--- config.mk ---
export PLATFORM = ihp-sg13g2
export DESIGN_NAME = clk_div_meter
export DESIGN_NICKNAME = d
export VERILOG_FILES = /design/src/rtl/clk_div_meter.sv
export SDC_FILE = /design/constraint.sdc
export NUM_CORES = 1
export LEC_CHECK = 0
export BUFFER_PORTS_ARGS = -buffer_cell sg13g2_buf_2
export CAP_MARGIN = 20
export CORE_MARGIN = 35
export CORE_UTILIZATION = 30
export CTS_BUF_LIST = sg13g2_buf_16
export DETAILED_ROUTE_END_ITERATION = 8
export PLACE_DENSITY_LB_ADDON = 0.25
export SYNTH_ARGS = -nofsm -noshare
export SYNTH_HDL_FRONTEND = slang
export SYNTH_SLANG_ARGS = --single-unit
--- constraint.sdc ---
create_clock -name clk_in -period 2.2 [get_ports clk_in]
set_input_delay 0.44 -clock clk_in [delete_from_list [all_inputs] [get_ports clk_in]]
set_output_delay 0.44 -clock clk_in [all_outputs]
set_load 0.02 [all_outputs]
--- src/rtl/clk_div_meter.sv ---
// Measures the half-period of a slow toggling signal in clk_in cycles and flags lock and stall.
// Define CLK_DIV_METER_DUTY_EN to add the high_time / low_time / duty_err outputs.
module clk_div_meter #(
  parameter int WIDTH       = 32,
  parameter int SYNC_STAGES = 2,
  parameter int LOCK_COUNT  = 4,
  parameter int TIMEOUT_CYC = 1048576
) (
  input  logic             clk_in,
  input  logic             reset,
  input  logic             sig_in,
  output logic [WIDTH-1:0] half_period,
  output logic             meas_valid,
  output logic             locked,
  output logic             stalled,
`ifdef CLK_DIV_METER_DUTY_EN
  output logic [WIDTH-1:0] high_time,
  output logic [WIDTH-1:0] low_time,
  output logic             duty_err,
`endif
  output logic [1:0]       fsm_state
);

  typedef enum logic [1:0] {
    IDLE   = 2'd0,
    ARMED  = 2'd1,
    LOCKED = 2'd2
  } state_t;

  localparam int               MW       = $clog2(LOCK_COUNT + 1);
  localparam logic [MW-1:0]    LOCK_VAL = MW'(LOCK_COUNT);
  localparam logic [WIDTH-1:0] TO_VAL   = WIDTH'(TIMEOUT_CYC);
  localparam bit               TO_EN    = (TIMEOUT_CYC != 0);

  state_t                 state;
  state_t                 state_nxt;
  logic [SYNC_STAGES-1:0] sync;
  logic                   s_prev;
  logic                   s_sync;
  logic                   sig_edge;
  logic [WIDTH-1:0]       cnt;
  logic [MW-1:0]          match_cnt;
  logic [MW-1:0]          match_nxt;
  logic                   arm;
  logic                   meas;
  logic                   timeout;
  logic                   same;
  logic                   lock_nxt;

  // Both polarities of the synchronized signal count as an edge.
  assign s_sync    = sync[SYNC_STAGES-1];
  assign sig_edge  = s_sync ^ s_prev;
  assign fsm_state = state;

  always_ff @(posedge clk_in or posedge reset) begin
    if (reset) state <= IDLE;
    else       state <= state_nxt;
  end

  always_comb begin
    state_nxt = state;
    unique case (state)
      IDLE:    if (sig_edge) state_nxt = ARMED;
      ARMED:   if (meas && lock_nxt) state_nxt = LOCKED;
               else if (timeout)     state_nxt = IDLE;
      LOCKED:  if (meas && !same)    state_nxt = ARMED;
               else if (timeout)     state_nxt = IDLE;
      default: state_nxt = IDLE;
    endcase
  end

  // An edge always wins over a timeout landing in the same cycle.
  always_comb begin
    arm     = (state == IDLE) && sig_edge;
    meas    = (state != IDLE) && sig_edge;
    timeout = TO_EN && (state != IDLE) && !sig_edge && (cnt == TO_VAL);
    same    = (cnt == half_period);
    if (!same)                     match_nxt = MW'(1);
    else if (match_cnt >= LOCK_VAL) match_nxt = LOCK_VAL;
    else                           match_nxt = match_cnt + MW'(1);
    lock_nxt = (match_nxt == LOCK_VAL);
  end

  always_ff @(posedge clk_in or posedge reset) begin
    if (reset) begin
      sync        <= '0;
      s_prev      <= 1'b0;
      cnt         <= '0;
      match_cnt   <= '0;
      half_period <= '0;
      meas_valid  <= 1'b0;
      locked      <= 1'b0;
      stalled     <= 1'b0;
    end else begin
      sync       <= {sync[SYNC_STAGES-2:0], sig_in};
      s_prev     <= s_sync;
      meas_valid <= meas;
      if (sig_edge)        cnt <= WIDTH'(1);
      else if (cnt != '1)  cnt <= cnt + WIDTH'(1);
      if (arm) stalled <= 1'b0;
      if (meas) begin
        half_period <= cnt;
        match_cnt   <= match_nxt;
        locked      <= lock_nxt;
      end else if (timeout) begin
        stalled     <= 1'b1;
        locked      <= 1'b0;
        half_period <= '0;
        match_cnt   <= '0;
      end
    end
  end

`ifdef CLK_DIV_METER_DUTY_EN
  logic [WIDTH-1:0] high_nxt;
  logic [WIDTH-1:0] low_nxt;
  logic [WIDTH-1:0] duty_diff;

  // A falling edge closes a high phase (s_prev still holds the old level).
  always_comb begin
    high_nxt = high_time;
    low_nxt  = low_time;
    if (meas && s_prev)  high_nxt = cnt;
    if (meas && !s_prev) low_nxt  = cnt;
    duty_diff = (high_nxt > low_nxt) ? (high_nxt - low_nxt) : (low_nxt - high_nxt);
  end

  always_ff @(posedge clk_in or posedge reset) begin
    if (reset) begin
      high_time <= '0;
      low_time  <= '0;
      duty_err  <= 1'b0;
    end else if (timeout) begin
      high_time <= '0;
      low_time  <= '0;
      duty_err  <= 1'b0;
    end else begin
      high_time <= high_nxt;
      low_time  <= low_nxt;
      duty_err  <= (high_nxt != '0) && (low_nxt != '0) && (duty_diff > WIDTH'(1));
    end
  end
`endif

endmodule

--- ihp-sg13g2_excerpts/config.mk ---
# Some lines of ihp-sg13g2/config.mk
# The design's config.mk overrides what is set with ?=.
export DONT_USE_CELLS += \
sg13g2_lgcp_1 \
sg13g2_sighold \
sg13g2_slgcp_1 \
sg13g2_dfrbp_2
export IO_PLACER_V ?= Metal2
export IO_PLACER_H ?= Metal3
export CORE_MARGIN ?= 17.5
export PLACE_DENSITY ?= 0.65
export MIN_ROUTING_LAYER    ?= Metal2
export MAX_ROUTING_LAYER    ?= Metal5
--- ihp-sg13g2_excerpts/tech.lef ---
# Some lines of ihp-sg13g2/lef/sg13g2_tech.lef
LAYER Metal2
  TYPE ROUTING ;
  DIRECTION VERTICAL ;
  PITCH 0.48 ;
  WIDTH 0.20 ;
END Metal2
LAYER Metal3
  TYPE ROUTING ;
  DIRECTION HORIZONTAL ;
  PITCH 0.42 ;
  WIDTH 0.20 ;
END Metal3
LAYER Metal4
  TYPE ROUTING ;
  DIRECTION VERTICAL ;
  PITCH 0.48 ;
  WIDTH 0.20 ;
END Metal4
LAYER Metal5
  TYPE ROUTING ;
  DIRECTION HORIZONTAL ;
  PITCH 0.42 ;
  WIDTH 0.20 ;
END Metal5
# Some lines of ihp-sg13g2/lef/sg13g2_stdcell.lef
SITE CoreSite
  CLASS CORE ;
  SIZE 0.48 BY 3.78 ;
END CoreSite
--- ihp-sg13g2_excerpts/setRC.tcl ---
# Some lines of ihp-sg13g2/setRC.tcl
# kohm/um and pF/um, for estimates until the routed wires are extracted.
set_layer_rc -layer Metal2 -resistance 2.53519E-03 -capacitance 1.69121E-04
set_layer_rc -layer Metal3 -resistance 1.54329E-03 -capacitance 1.82832E-04
set_layer_rc -layer Metal4 -resistance 6.31424E-04 -capacitance 1.66454E-04
set_layer_rc -layer Metal5 -resistance 6.84051E-04 -capacitance 8.57431E-05
set_wire_rc -signal -resistance 2.07259E-03 -capacitance 1.73072E-04
set_wire_rc -clock -resistance 2.48603E-03 -capacitance 1.44812E-04
--- ihp-sg13g2_excerpts/cells.lib ---
/* Excerpt of the cell library that the flow read, with its values unchanged. It holds, for a
   selection of cell families, the type with the most instances after synthesis of the first run. It
   also covers part of the worst setup path after layout of the first run. Some of that path's arcs
   have their delay table, with only the index points near the path's slews and loads. Where several
   tables fit an arc's edges, the slowest sets its delay; tables that set no delay on this path are
   left out. Further tables are examples, with their first few index points only. Other cells,
   attributes and tables are omitted. */
/* ihp-sg13g2/lib/sg13g2_stdcell_typ_1p20V_25C.lib */
library (sg13g2_stdcell_typ_1p20V_25C) {
  delay_model : table_lookup;
  capacitive_load_unit (1,pf);
  leakage_power_unit : "1pW";
  time_unit : "1ns";
  voltage_unit : "1V";
  nom_temperature : 25;
  nom_voltage : 1.2;
  operating_conditions (sg13g2_stdcell_typ_1p20V_25C) {
    process : 1;
    temperature : 25;
    voltage : 1.2;
  }
  lu_table_template (TIMING_DELAY_7x7ds1) {
    variable_1 : input_net_transition;
    variable_2 : total_output_net_capacitance;
  }
  power_lut_template (passive_POWER_7x1ds1) {
    variable_1 : input_transition_time;
  }
  cell (sg13g2_a221oi_1) {
    area : 14.5152;
    pin (Y) {
      direction : "output";
      function : "!((A1*A2)+(B1*B2)+C1)";
      max_capacitance : 0.3;
      timing () {
        related_pin : "B2";
        timing_sense : negative_unate;
        timing_type : combinational;
        when : "(A1 * !A2 * B1 * !C1)";
        cell_rise (TIMING_DELAY_7x7ds1) {
          index_1 ("0.0186, 0.0966");
          index_2 ("0.001, 0.0234");
          values ( \
            "0.107336, 0.3069", \
            "0.136267, 0.33759" \
          );
        }
      }
    }
    pin (A1) {
      direction : "input";
      capacitance : 0.00296655;
    }
    pin (A2) {
      direction : "input";
      capacitance : 0.00300247;
    }
    pin (B1) {
      direction : "input";
      capacitance : 0.00292453;
    }
    pin (B2) {
      direction : "input";
      capacitance : 0.00302059;
    }
    pin (C1) {
      direction : "input";
      capacitance : 0.0028559;
    }
  }
  cell (sg13g2_a22oi_1) {
    area : 10.8486;
    cell_leakage_power : 138.865;
    pin (Y) {
      direction : "output";
      function : "!((A1*A2)+(B1*B2))";
      max_capacitance : 0.3;
    }
    pin (A1) {
      direction : "input";
      capacitance : 0.00310361;
    }
    pin (A2) {
      direction : "input";
      capacitance : 0.00309569;
    }
    pin (B1) {
      direction : "input";
      capacitance : 0.00303787;
    }
    pin (B2) {
      direction : "input";
      capacitance : 0.00301539;
    }
  }
  cell (sg13g2_buf_1) {
    area : 7.2576;
    pin (X) {
      direction : "output";
      function : "A";
      max_capacitance : 0.3;
      timing () {
        related_pin : "A";
        timing_sense : positive_unate;
        timing_type : combinational;
        cell_fall (TIMING_DELAY_7x7ds1) {
          index_1 ("0.174, 0.3294, 0.6408, 1.263");
          index_2 ("0.0234, 0.039");
          values ( \
            "0.163464, 0.198522", \
            "0.194589, 0.229552", \
            "0.237272, 0.27227", \
            "0.292907, 0.329177" \
          );
        }
      }
    }
    pin (A) {
      direction : "input";
      capacitance : 0.00226339;
    }
  }
  cell (sg13g2_dfrbpq_1) {
    area : 48.9888;
    cell_leakage_power : 510.516;
    pin (Q) {
      direction : "output";
      function : "IQ";
      max_capacitance : 0.3;
      timing () {
        related_pin : "CLK";
        timing_sense : non_unate;
        timing_type : rising_edge;
        cell_rise (TIMING_DELAY_7x7ds1) {
          index_1 ("0.0186, 0.0966, 0.174");
          index_2 ("0.0234, 0.039");
          values ( \
            "0.221556, 0.264872", \
            "0.259702, 0.303134", \
            "0.28525, 0.328671" \
          );
        }
      }
    }
    pin (CLK) {
      direction : "input";
      capacitance : 0.00276968;
      internal_power () {
        rise_power (passive_POWER_7x1ds1) {
          index_1 ("0.0186, 0.0966, 0.174");
          values ( \
            "0.0110468, 0.0106605, 0.0106869" \
          );
        }
      }
    }
    pin (D) {
      direction : "input";
      capacitance : 0.00141962;
    }
    pin (RESET_B) {
      direction : "input";
      capacitance : 0.00508666;
    }
    ff (IQ,IQN) {
      clear : "RESET_B'";
      clocked_on : "CLK";
      next_state : "D";
    }
  }
  cell (sg13g2_inv_1) {
    area : 5.4432;
    cell_leakage_power : 63.0032;
    pin (Y) {
      direction : "output";
      function : "!(A)";
      max_capacitance : 0.3;
    }
    pin (A) {
      direction : "input";
      capacitance : 0.00286745;
    }
  }
  cell (sg13g2_nand3_1) {
    area : 9.072;
    pin (Y) {
      direction : "output";
      function : "!(A*B*C)";
      max_capacitance : 0.3;
      timing () {
        related_pin : "A";
        timing_sense : negative_unate;
        timing_type : combinational;
        cell_fall (TIMING_DELAY_7x7ds1) {
          index_1 ("0.0966, 0.174");
          index_2 ("0.001, 0.0234");
          values ( \
            "0.0694206, 0.217081", \
            "0.0856332, 0.252329" \
          );
        }
      }
    }
    pin (A) {
      direction : "input";
      capacitance : 0.00287977;
    }
    pin (B) {
      direction : "input";
      capacitance : 0.00300949;
    }
    pin (C) {
      direction : "input";
      capacitance : 0.00297917;
    }
  }
  cell (sg13g2_nand4_1) {
    area : 10.8864;
    pin (Y) {
      direction : "output";
      function : "!(A*B*C*D)";
      max_capacitance : 0.3;
      timing () {
        related_pin : "D";
        timing_sense : negative_unate;
        timing_type : combinational;
        cell_fall (TIMING_DELAY_7x7ds1) {
          index_1 ("0.0966, 0.174, 0.3294, 0.6408");
          index_2 ("0.001, 0.0234, 0.039");
          values ( \
            "0.108794, 0.289985, 0.412895", \
            "0.1265, 0.313436, 0.436884", \
            "0.15249, 0.354015, 0.480567", \
            "0.187634, 0.422377, 0.557601" \
          );
        }
      }
    }
    pin (A) {
      direction : "input";
      capacitance : 0.00287103;
    }
    pin (B) {
      direction : "input";
      capacitance : 0.00301034;
    }
    pin (C) {
      direction : "input";
      capacitance : 0.00302907;
    }
    pin (D) {
      direction : "input";
      capacitance : 0.00299934;
    }
  }
  cell (sg13g2_nor2_1) {
    area : 7.2576;
    cell_leakage_power : 82.9235;
    pin (Y) {
      direction : "output";
      function : "!(A+B)";
      max_capacitance : 0.3;
    }
    pin (A) {
      direction : "input";
      capacitance : 0.00304068;
    }
    pin (B) {
      direction : "input";
      capacitance : 0.00291906;
    }
  }
  cell (sg13g2_nor4_2) {
    area : 21.7728;
    pin (Y) {
      direction : "output";
      function : "!(A+B+C+D)";
      max_capacitance : 0.6;
      timing () {
        related_pin : "C";
        timing_sense : negative_unate;
        timing_type : combinational;
        cell_rise (TIMING_DELAY_7x7ds1) {
          index_1 ("0.174, 0.3294, 0.6408");
          index_2 ("0.001, 0.0468, 0.078");
          values ( \
            "0.13108, 0.416917, 0.602156", \
            "0.153907, 0.466131, 0.653109", \
            "0.184139, 0.555214, 0.753106" \
          );
        }
      }
    }
    pin (A) {
      direction : "input";
      capacitance : 0.00575888;
    }
    pin (B) {
      direction : "input";
      capacitance : 0.00571716;
    }
    pin (C) {
      direction : "input";
      capacitance : 0.00567206;
    }
    pin (D) {
      direction : "input";
      capacitance : 0.00553397;
    }
  }
  cell (sg13g2_or2_1) {
    area : 9.072;
    pin (X) {
      direction : "output";
      function : "(A+B)";
      max_capacitance : 0.3;
      timing () {
        related_pin : "B";
        timing_sense : positive_unate;
        timing_type : combinational;
        cell_fall (TIMING_DELAY_7x7ds1) {
          index_1 ("0.0186, 0.0966, 0.174");
          index_2 ("0.001, 0.0234");
          values ( \
            "0.0860163, 0.150795", \
            "0.117977, 0.183621", \
            "0.140645, 0.207804" \
          );
        }
      }
    }
    pin (A) {
      direction : "input";
      capacitance : 0.00246875;
    }
    pin (B) {
      direction : "input";
      capacitance : 0.00229712;
    }
  }
  cell (sg13g2_xnor2_1) {
    area : 14.5152;
    cell_leakage_power : 194.767;
    pin (Y) {
      direction : "output";
      function : "!(A^B)";
      max_capacitance : 0.3;
    }
    pin (A) {
      direction : "input";
      capacitance : 0.00562179;
    }
    pin (B) {
      direction : "input";
      capacitance : 0.00508831;
    }
  }
}
======== Yosys cells after proc, flatten, opt, wreduce, memory -nomap -nowiden ========
Cells that the tools add are included.
cells by class
  $add $sub $neg .......................... 2
  $lt $le $gt $ge ......................... 1
  eq/ne operators ......................... 7
  mux-type cells .......................... 18
  bitwise logic cells ..................... 1
  reductions and logical operators ........ 12
operators with widths
  operator                                          number
  two-way mux 32 bit                                4
  adder 32 x 1 -> 32 bit (second input constant)    1
  == test 32 x 21 -> 1 bit (second input constant)  1
  == test 32 bit                                    1
  != test 32 bit (second input constant)            1
  two-way mux 3 bit                                 4
  two-way mux 2 bit                                 4
  logical AND 1 bit                                 6
  one-hot mux 2 bit (3 select lines)                1
  nonzero test 2 bit                                3
  two-way mux 1 bit                                 5
  adder 3 x 1 -> 3 bit (second input constant)      1
  == test 3 bit (second input constant)             1
  >= comparator 3 bit (second input constant)       1
  == test 2 x 1 -> 1 bit (second input constant)    1
  == test 2 bit (second input constant)             1
  logical NOT 1 bit                                 2
  logical NOT 2 bit                                 1
  != test 2 bit (second input constant)             1
  bitwise XOR 1 bit                                 1
storage, ports and cells
  register bits after elaboration ......... 75
  input port bits ......................... 3
  output and inout bits ................... 37
  logic and storage cells ................. 50

======== Longest topological paths before layout ========
Gate-level depths: netlist of the first run.
  depth after elaboration ................. 7
  depth in mapped cells ................... 9
  depth with buffers taken out ............ 6

======== Worst setup path after synthesis of the first run ========
OpenSTA, ideal clock, no wires.
  kind .................................... register to register
  start point ............................. register cnt[6]
  end point ............................... register cnt[15]
  setup time .............................. 138 ps
  data arrival time ....................... 1226 ps
  required time ........................... 2062 ps
  path slack .............................. 836 ps
  stages on the path, launching flop included .. 7
  buffers on the path ..................... 1
  clock period less this slack ............ 1364 ps
  path through ............................ dfrbpq_1 nand3_1 nor4_2 nand4_1 buf_4 or2_1 a221oi_1
on the way
  cells in the longest elaborated chain, start to end .. 3
  elaborated cells between the ends (all ways) .. 5
  those cells by class .................... 1 x add/sub; 1 x eq/ne; 2 x mux; 1 x reduce/logical
RTL lines
  what                    RTL line  text
  from (decl)             41        logic [WIDTH-1:0] cnt;
  from (signal assigned)  99        else if (cnt != '1) cnt <= cnt + WIDTH'(1);
  adder 32 x 1 -> 32 bit  99
  two-way mux 32 bit      99
  two-way mux 32 bit      98        if (sig_edge) cnt <= WIDTH'(1);
Several ways; a longest one is shown, not always the timed one. The select of a mux whose other input is x is not followed.
A chain may end at the register's enable or synchronous reset.

======== Worst setup path after layout of the first run ========
  start point ............................. register cnt[7]
  end point ............................... register cnt[15]
The elaborated chain is that of the path after synthesis.

======== The excerpt's cells in the synthesized netlist of the first run ========
cells by type
  cell              number  area (um^2)
  dfrbpq_1          74      3625.2
  inv_1             40      217.7
  xnor2_1           36      522.5
  nor2_1            35      254.0
  a22oi_1           33      358.0
  nand4_1           21      228.6
  buf_1             12      87.1
  nand3_1           7       63.5
  a221oi_1          3       43.5
  nor4_2            2       43.5
  or2_1             2       18.1
  other types (16)  118     1264.6
  all cells         383     6726.5

======== Worst setup path after layout of the first run, arc by arc ========
Loads are pin plus wire capacitance. Wire resistance can move a delay away from a plain table lookup.
launch
  kind .................................... register to register
  clock arrival at the launching flip-flop .. 0.2104 ns
arcs
  cell      timing arc  edges         wire delay to the input (ns)  input transition (ns)  load capacitance (pF)  cell delay (ns)
  dfrbpq_1  CLK to Q    rise to rise  0.0000                        0.0240                 0.0378                 0.2639
  nand3_1   A to Y      rise to fall  0.0005                        0.1582                 0.0193                 0.2155
  nor4_2    C to Y      fall to rise  0.0002                        0.1946                 0.0126                 0.2073
  nand4_1   D to Y      rise to fall  0.0001                        0.1754                 0.0370                 0.4211
  buf_1     A to X      fall to fall  0.0004                        0.4239                 0.0327                 0.2281
  or2_1     B to X      fall to fall  0.0001                        0.1105                 0.0158                 0.1654
  a221oi_1  B2 to Y     fall to rise  0.0001                        0.0660                 0.0026                 0.1392
end of the path
  data arrival time ....................... 1.8523 ns
  required time ........................... 2.2709 ns
  path slack .............................. 0.4186 ns

==> metrics.yaml, run 1 <==
status:
  status: "finished with violations"
  violations: "fanout limit"
clock_network:
  cts_setup_buffers: 0
  numCtsBuffers: 17
  clk_path_buf_depth: 2
  clk_latency_ns: 0.21
  postCtsHoldBufs: 0
  cts_tree: "built"
  clock_sinks: 74
  cts_root_buffer: "buf_16"
  clk_pin_slew_ns: 0.02
  htreeDepth: 4
  post_cts_resized: 0
routing:
  vias: 3034
  dr_wl_metal4_microns: 317
  wire_per_inst_microns: 31.0
  drt_iter0_markers: 130
  drt-total-wl_mm: 14.4
  wl_metal2_mm: 6.84
  antenna_left: 0
  routed_via_density: 6.54
  dr.pass1.iters: 4
  drc: 0
  wl_metal3_mm: 7.24
final_layout:
  drive_above_1_share_pct: 13.1
  nets: 463
  final_cell_area_sq_mm: 0.00802
  num_antenna_cells: 0
  fin_cells: 464
  fillerInstances: 1350
  syn_to_final_growth_pct: 19.1
grt:
  antenna_found_initial: 0
  overflow: 0
  grt_pass1_vias: 3252
  grt_pass1_wl_mm: 22.4
  grt_max_degree: 17
  gr-usage-all-layers_pct: 4.11
placed_design:
  port_buffers: 39
  place_ws_ns: 0.450
  post_dp_cell_area_sq_mm: 0.00721
  place_hpwl_mm: 11.3
  dp.cells: 441
  place_congestion: 0.494
synthesis:
  yosys-top-cells-area: "dfrbpq_1 (54%), xnor2_1 (7.8%), a22oi_1 (5.3%)"
  synth.distinct_cells: 27
  syn-num-nets: 386
  syn_avg_cell_area_sq_um: 17.6
  yosys.area.top_type: "dfrbpq_1"
  ys_top_cells_by_count: "dfrbpq_1 (74), inv_1 (40), xnor2_1 (36)"
  ys_warn_count: 1
  synth_cells: 383
  seq_area_frac_synth_pct: 53.9
  synth_most_common_cell: "dfrbpq_1"
  netlist_area_sq_mm: 0.00673
  ys.flop_type: "dfrbpq_1"
  yosysTopAreaCellShare_pct: 53.9
  synth-seq-cells: 74
power_and_ir_drop:
  p_comb_share_pct: 8.9
  finalPower_mw: 3.90
  p_per_area_mw_per_mm2: 487
  p_seq_share_pct: 50.6
  ir_drop_uv: 9180
  pwr-share-clk_pct: 40.5
  power.internal_mw: 3.17
  switching_share_pct: 18.8
  p_leak_nw: 884
  power.switching_mw: 0.734
floorplanning:
  die_height_microns: 220
  nWellTaps: 0
  core_area_sq_mm: 0.0214
  core.rowCount: 38
  fp.dieW_microns: 220
  num_io_pins: 40
  die_area_sq_mm: 0.0483
  initial_core_util_pct: 31.4
hold_path:
  min_from: "sync[0]$_DFF_PP0_"
  hp-class: "reg -> reg"
timing:
  slew_headroom_pct: 83.1
  skew_ns: 0.00385
  tightest_slew_ns: 0.424
  min_period_ns: 1.78
  finalSetupViolCount: 0
  slew_violations: 0
  drv_fanout: 1
  fmax_ghz: 0.561
  rsz0062_at_grt: "no"
  post-route-worst-setup-slack_ns: 0.419
  hold_violations: 0
  setup_tns_ns: 0
  fin_crit_sh_pct: 81.0
worst_setup_path:
  crit_type: "reg -> reg"
  worstPathRequired_ns: 2.27
  timing.rr.start: "cnt[7]$_DFFE_PP0P_"
  crit_fanout: 8
  startpoint_type: "flip-flop"
  crit_arrival_ns: 1.85
  crit_path_start: "cnt[7]$_DFFE_PP0P_"
  end_kind: "flip-flop"
flow_run:
  cap_violations: 0
## power by group through the flow
stage / registers (mW) / logic (mW) / clock network [mW]
2_1_floorplan: 2.00 / 0.204 / 0
3_3_place_gp: 1.99 / 0.348 / 0
3_5_place_dp: 1.99 / 0.351 / 0
4_1_cts: 1.98 / 0.353 / 1.60
5_1_grt: 1.98 / 0.390 / 1.65
6_report: 1.98 / 0.347 / 1.58
## layout by cell type (no fill, tap or decap)
master,netlist,routed
a22oi_1,33,33
buf_1,12,35
and2_1,15,15
nand2_1,14,14
nand3_1,7,7
xnor2_1,36,36
a21o_1,3,3
buf_2,5,40
o21ai_1,18,18
a21oi_1,5,5
nor4_2,2,2
xor2_1,18,18
nor3_1,7,7
dfrbpq_1,74,74
and3_1,9,9
and4_1,4,4
nand2b_1,3,3
nor2b_1,1,1
buf_16,0,17
inv_1,40,46
nand4_1,21,21
nor2b_2,1,1
a221oi_1,3,3
buf_4,1,1
nor2_1,35,35
mux2_1,3,3
nor4_1,11,11
or2_1,2,2
## through the flow
| step | util (%) | hold slack, ns |
|---|---|---|
| final | 37.4 | 0.198 |
| after global routing | 37.4 | 0.204 |
| after CTS | 37.4 | 0.202 |
| after detailed placement | 33.6 | 0.188 |
| after global placement | 33.6 | 0.188 |
| after floorplan | - | 0.184 |
## logic make-up (layout without fill, tap and decap cells)
group | after synthesis | after routing | share of synthesized area [%]
muxes | 3 | 3 | 0.809
AOI/OAI and AO/OA | 62 | 62 | 9.64
buffers and inverters | 58 | 139 | 5.42
xor gates and xnor gates | 54 | 54 | 11.7
and+or+nand+nor | 132 | 132 | 18.6
DFF | 74 | 74 | 53.9
## worst max-delay path, stage by stage (launching register included)
cell	delay, ns
dfrbpq_1	0.26
nand3_1	0.22
nor4_2	0.21
nand4_1	0.42
buf_1	0.23
or2_1	0.17
a221oi_1	0.14
## final cells by class
cell class	instances	area, sq um	share of cell area (%)
clock buffers	17	771	9.62
clock inverters	6	32.7	0.407
inverters	40	218	2.72
multi-input cells	251	2740	34.2
flip-flops and latches	74	3630	45.2
repair buffers	76	631	7.88
## routing by layer
layer   track usage, %  share of wire (%)  vias up
Metal1               -                  -     1543
Metal2            8.99                 48     1442
Metal3            7.56                 50       49
Metal4               0                2.2        0
Metal5               0                  0        -
## flip-flops by register name, indices dropped and copies added (netlist names)
signal,cells
cnt,32
fsm_state,2
half_period,32
locked,1
match_cnt,2
meas_valid,1
s_prev,1
stalled,1
sync,2
## final timing paths
check / end / slack [ns] / cells after the start
setup reg to reg: cnt[15]$_DFFE_PP0P_ / 0.42 / 6
hold reg to reg: sync[1]$_DFF_PP0_ / 0.20 / 0
setup / recovery: cnt[15]$_DFFE_PP0P_ / 0.42 / 6
min in group asynchronous: half_period[25]$_DFFE_PP0P_ / 0.69 / 3
max in group asynchronous: s_prev$_DFF_PP0_ / 1.15 / 4
hold / removal: sync[1]$_DFF_PP0_ / 0.20 / 0
Note: power is estimated with default switching activity, not from simulation.
==> inputs of run 2 (changes only) <==
==> constraint.sdc (replaced) <==
create_clock -name clk_in -period 1.78 [get_ports clk_in]
set_input_delay 0.356 -clock clk_in [delete_from_list [all_inputs] [get_ports clk_in]]
set_output_delay 0.356 -clock clk_in [all_outputs]
set_load 0.02 [all_outputs]
==> metrics.yaml, run 2 (synthesis results as in run 1) <==
status:
  status: "finished with violations"
  violations: "fanout limit"
power_and_ir_drop:
  p_leak_nw: 874
  ir_drop_uv: 6030
  p_per_area_mw_per_mm2: 598
  finalPower_mw: 4.84
final_layout:
  nets: 471
  seqCellArea_sq_mm: 0.00363
  num_antenna_cells: 0
  multi_input_area_sq_mm: 0.00274
  syn_to_final_growth_pct: 20.2
  fin_cells: 472
  drive_above_1_share_pct: 13.6
  fillerInstances: 1380
  utilization_pct: 37.7
  layout_common_cells: "dfrbpq_1 (74), inv_1 (45), buf_2 (41), buf_1 (41), xnor2_1 (36)"
  final_common_cell: "dfrbpq_1"
  final_cell_area_sq_mm: 0.00808
  largestRegisters: "cnt x32, half_period x32"
worst_setup_path:
  critPathTopFamily: "simple AND/OR/NAND/NOR gates"
  cpPeakStageDelay_ns: 0.28
  end_kind: "flip-flop"
  worstPathCellList: "nor4_1, nand4_1, nor4_2, nor2_1, buf_4, buf_1, a22oi_1, inv_1"
  regToRegSetupSlack_ns: 0.19
  r2r_cells: 8
  crit_arrival_ns: 1.69
  crit_type: "reg -> reg"
  crit_fanout: 8
  path_depth: 8
  crit_slowest_cell: "nor4_2"
  worstPathRequired_ns: 1.88
  startpoint_type: "flip-flop"
  cp.buffers_inverters: 3
grt:
  grt_max_degree: 17
  grt_pass1_vias: 3186
  antenna_found_initial: 0
  overflow: 0
  grt_pass1_wl_mm: 22.4
  gr-usage-all-layers_pct: 4.12
floorplanning:
  fp.dieW_microns: 220
  nWellTaps: 0
  core_area_sq_mm: 0.0214
  die_height_microns: 220
  die_area_sq_mm: 0.0483
  num_io_pins: 40
  initial_core_util_pct: 31.4
  core.rowCount: 38
flow_run:
  cap_violations: 0
routing:
  dr.pass1.iters: 4
  wire_per_inst_microns: 30.6
  drt-total-wl_mm: 14.5
  vias: 3053
  drt_iter0_markers: 121
  antenna_left: 0
  drc: 0
  routed_via_density: 6.47
timing:
  fmax_ghz: 0.628
  slew_headroom_pct: 89.7
  whs_ns: 0.191
  rsz0062_at_grt: "no"
  drv_fanout: 1
  fin_crit_sh_pct: 89.5
  min_period_ns: 1.59
  post-route-worst-setup-slack_ns: 0.188
  skew_ns: 0.0121
  slew_violations: 0
  tightest_slew_ns: 0.259
  finalSetupViolCount: 0
  hold_violations: 0
  setup_tns_ns: 0
clock_network:
  numCtsBuffers: 17
  clk_latency_ns: 0.22
  postCtsHoldBufs: 0
  htreeDepth: 4
  clock_sinks: 74
  post_cts_resized: 0
  clk_pin_slew_ns: 0.02
  cts_root_buffer: "buf_16"
  clk_path_buf_depth: 2
  cts_tree: "built"
hold_path:
  hp-class: "reg -> reg"
  min_path_cells: 0
placed_design:
  port_buffers: 39
  post_dp_cell_area_sq_mm: 0.00727
  place_ws_ns: 0.166
  place_congestion: 0.492
  dp.cells: 448
  place_hpwl_mm: 11.5
-- run 2: cell count changes in the layout (fill, tap and decap cells not counted) --
cell and change:
buf_4 +1, buf_2 +1, inv_1 -1, buf_1 +6
inv_2 +1
-- run 2: cell type report --
class                      count  share of cell area [%]
sequential                    74                    44.8
multi-input combinational    251                    33.9
clock buffer                  17                    9.54
timing repair buffer          84                    8.64
inverter                      40                    2.72
clock inverter                 6                   0.404
-- run 2: final timing paths --
path | start | endpoint
setup / recovery | cnt[23]$_DFFE_PP0P_ | half_period[21]$_DFFE_PP0P_
hold / removal | sync[0]$_DFF_PP0_ | sync[1]$_DFF_PP0_
setup reg to reg | cnt[23]$_DFFE_PP0P_ | half_period[21]$_DFFE_PP0P_
hold reg to reg | sync[0]$_DFF_PP0_ | sync[1]$_DFF_PP0_
max in group asynchronous | reset | cnt[30]$_DFFE_PP0P_
min in group asynchronous | reset | half_period[24]$_DFFE_PP0P_
-- run 2: where the power goes --
part	total, mW	switching, mW	internal [mW]
Sequential	2.44	0.0632	2.38
Combinational	0.447	0.284	0.162
Clock	1.95	0.566	1.38
-- run 2: metal layers --
metal	routed length (microns)	part of all wire, %	global-route usage (%)
Metal5	0	0	0
Metal4	228	1.6	0
Metal3	7180	50	7.42
Metal2	7060	49	9.20
-- run 2: what timing repair did --
| item | CTS | global route |
|---|---|---|
| endpoints found under the setup margin | 0 | 4 |
| endpoints found under the hold margin | 0 | 0 |
| setup buffers | 0 | 1 |
==> inputs of run 3 (changes only) <==
--- a/config.mk
+++ b/config.mk
@@ -5,12 +5,13 @@
 export SDC_FILE = /design/constraint.sdc
 export NUM_CORES = 1
 export LEC_CHECK = 0
-export BUFFER_PORTS_ARGS = -buffer_cell sg13g2_buf_2
 export CAP_MARGIN = 20
 export CORE_MARGIN = 35
 export CORE_UTILIZATION = 30
 export CTS_BUF_LIST = sg13g2_buf_16
 export DETAILED_ROUTE_END_ITERATION = 8
+export DONT_BUFFER_PORTS = 1
+export MAX_ROUTING_LAYER = Metal4
 export PLACE_DENSITY_LB_ADDON = 0.25
 export SYNTH_ARGS = -nofsm -noshare
 export SYNTH_HDL_FRONTEND = slang
==> metrics.yaml, run 3 (synthesis results as in run 1) <==
timing:
  slew_headroom_pct: 89.3
  drv_fanout: 1
  slew_violations: 0
  rsz0062_at_grt: "no"
  finalSetupViolCount: 0
  fmax_ghz: 0.616
  hold_violations: 0
  setup_tns_ns: 0
  skew_ns: 0.0189
  min_period_ns: 1.62
  tightest_slew_ns: 0.268
  fin_crit_sh_pct: 91.2
final_layout:
  num_antenna_cells: 0
  largestRegisters: "cnt x32, half_period x32"
  syn_to_final_growth_pct: 16.6
  layout_common_cells: "dfrbpq_1 (74), buf_1 (52), inv_1 (45)"
  drive_above_1_share_pct: 6.50
  nets: 445
  final_common_cell: "dfrbpq_1"
floorplanning:
  die_area_sq_mm: 0.0483
  core_area_sq_mm: 0.0214
  core.rowCount: 38
  nWellTaps: 0
  die_height_microns: 220
  num_io_pins: 40
  initial_core_util_pct: 31.4
  fp.dieW_microns: 220
worst_setup_path:
  crit_slowest_cell: "nand4_1"
  crit_arrival_ns: 1.70
  end_kind: "flip-flop"
  startpoint_type: "flip-flop"
  crit_fanout: 8
  worstPathRequired_ns: 1.85
  cpPeakStageDelay_ns: 0.27
  crit_type: "reg -> reg"
  worstPathCellList: "nand3_1, nor4_2, nand4_1, buf_1, or2_1, a221oi_1"
hold_path:
  hp-class: "in -> reg"
routing:
  drt_iter0_markers: 103
  dr.pass1.iters: 4
  vias: 3007
  wire_per_inst_microns: 33.1
  antenna_left: 0
  routed.top_layer: "Metal4"
  routed_via_density: 6.74
  dr_wl_metal4_microns: 349
  drc: 0
  wl_metal3_mm: 7.34
  wl_metal2_mm: 7.06
  drt-total-wl_mm: 14.8
clock_network:
  post_cts_resized: 1
  cts_setup_buffers: 0
  cts_tree: "built"
  clk_pin_slew_ns: 0.02
  clock_sinks: 74
  clk_path_buf_depth: 2
  cts_root_buffer: "buf_16"
  numCtsBuffers: 17
  clk_latency_ns: 0.22
  htreeDepth: 4
  postCtsHoldBufs: 0
power_and_ir_drop:
  p_per_area_mw_per_mm2: 613
  finalPower_mw: 4.81
  ir_drop_uv: 11800
  p_leak_nw: 889
placed_design:
  place_congestion: 0.606
  place_hpwl_mm: 11.7
  port_buffers: 0
grt:
  gr-usage-all-layers_pct: 5.73
  overflow: 0
  grt_max_degree: 17
  grt_pass1_wl_mm: 22.3
  grt_pass1_vias: 3096
  antenna_found_initial: 0
flow_run:
  cap_violations: 0
status:
  status: "finished with violations"
  violations: "fanout limit"
-- run 3: cell types whose count changed in the layout (fill, tap and decap cells not counted) --
cell,change
nor2_1,-1
buf_1,+11
nor4_1,-1
nor4_2,+1
buf_2,-37
nor2_2,+1
-- run 3: metrics by stage --
step | setup WS, ns | cells | util (%) | hold WS, ns | area (sq um)
3_5_place_dp | -0.0459 | 423 | 32.8 | 0.192 | 7030
6_report | 0.157 | 446 | 36.6 | 0.168 | 7840
5_1_grt | 0.000683 | 446 | 36.6 | 0.137 | 7840
4_1_cts | 0.112 | 446 | 36.6 | 0.149 | 7840
3_3_place_gp | -0.0608 | 423 | 32.8 | 0.192 | 7030
2_1_floorplan | 0.416 | 383 | - | 0.184 | 6730
-- run 3: path summary, 6_finish.rpt --
kind	from	to	slack [ns]	cells past startpoint
setup / recovery	cnt[6]$_DFFE_PP0P_	cnt[15]$_DFFE_PP0P_	0.16	6
hold / removal	sig_in	sync[0]$_DFF_PP0_	0.17	0
setup reg to reg	cnt[6]$_DFFE_PP0P_	cnt[15]$_DFFE_PP0P_	0.16	6
hold reg to reg	sync[0]$_DFF_PP0_	sync[1]$_DFF_PP0_	0.20	0
max in group asynchronous	reset	cnt[23]$_DFFE_PP0P_	0.94	3
min in group asynchronous	reset	cnt[27]$_DFFE_PP0P_	0.31	1
-- run 3: area by class of cell --
class / count / area (sq um)
fill: 1366 / 13600
inverter: 40 / 220
clock inverter: 6 / 32.7
clock buffer: 17 / 771
timing repair buffer: 58 / 443
sequential: 74 / 3630
multi-input combinational: 251 / 2750
-- run 3: per-layer routing --
| layer | global-route usage (%) | vias to the layer above |
|---|---|---|
| Metal1 | - | 1516 |
| Metal2 | 9.23 | 1434 |
| Metal3 | 7.51 | 57 |
| Metal4 | 0 | 0 |
| Metal5 | - | - |
-- run 3: worst max-delay path, delay by kind of cell, from the launching register on --
family                 cells  cell delay, ns
AOI/OAI and AO/OA          1            0.14
buffers and inverters      1            0.20
DFF                        1            0.26
and+or+nand+nor            4            0.86
-- run 3: where the power goes --
part,internal (mW),switching (mW)
registers,2.38,0.0962
clock network,1.38,0.558
logic,0.141,0.248
total,3.90,0.902
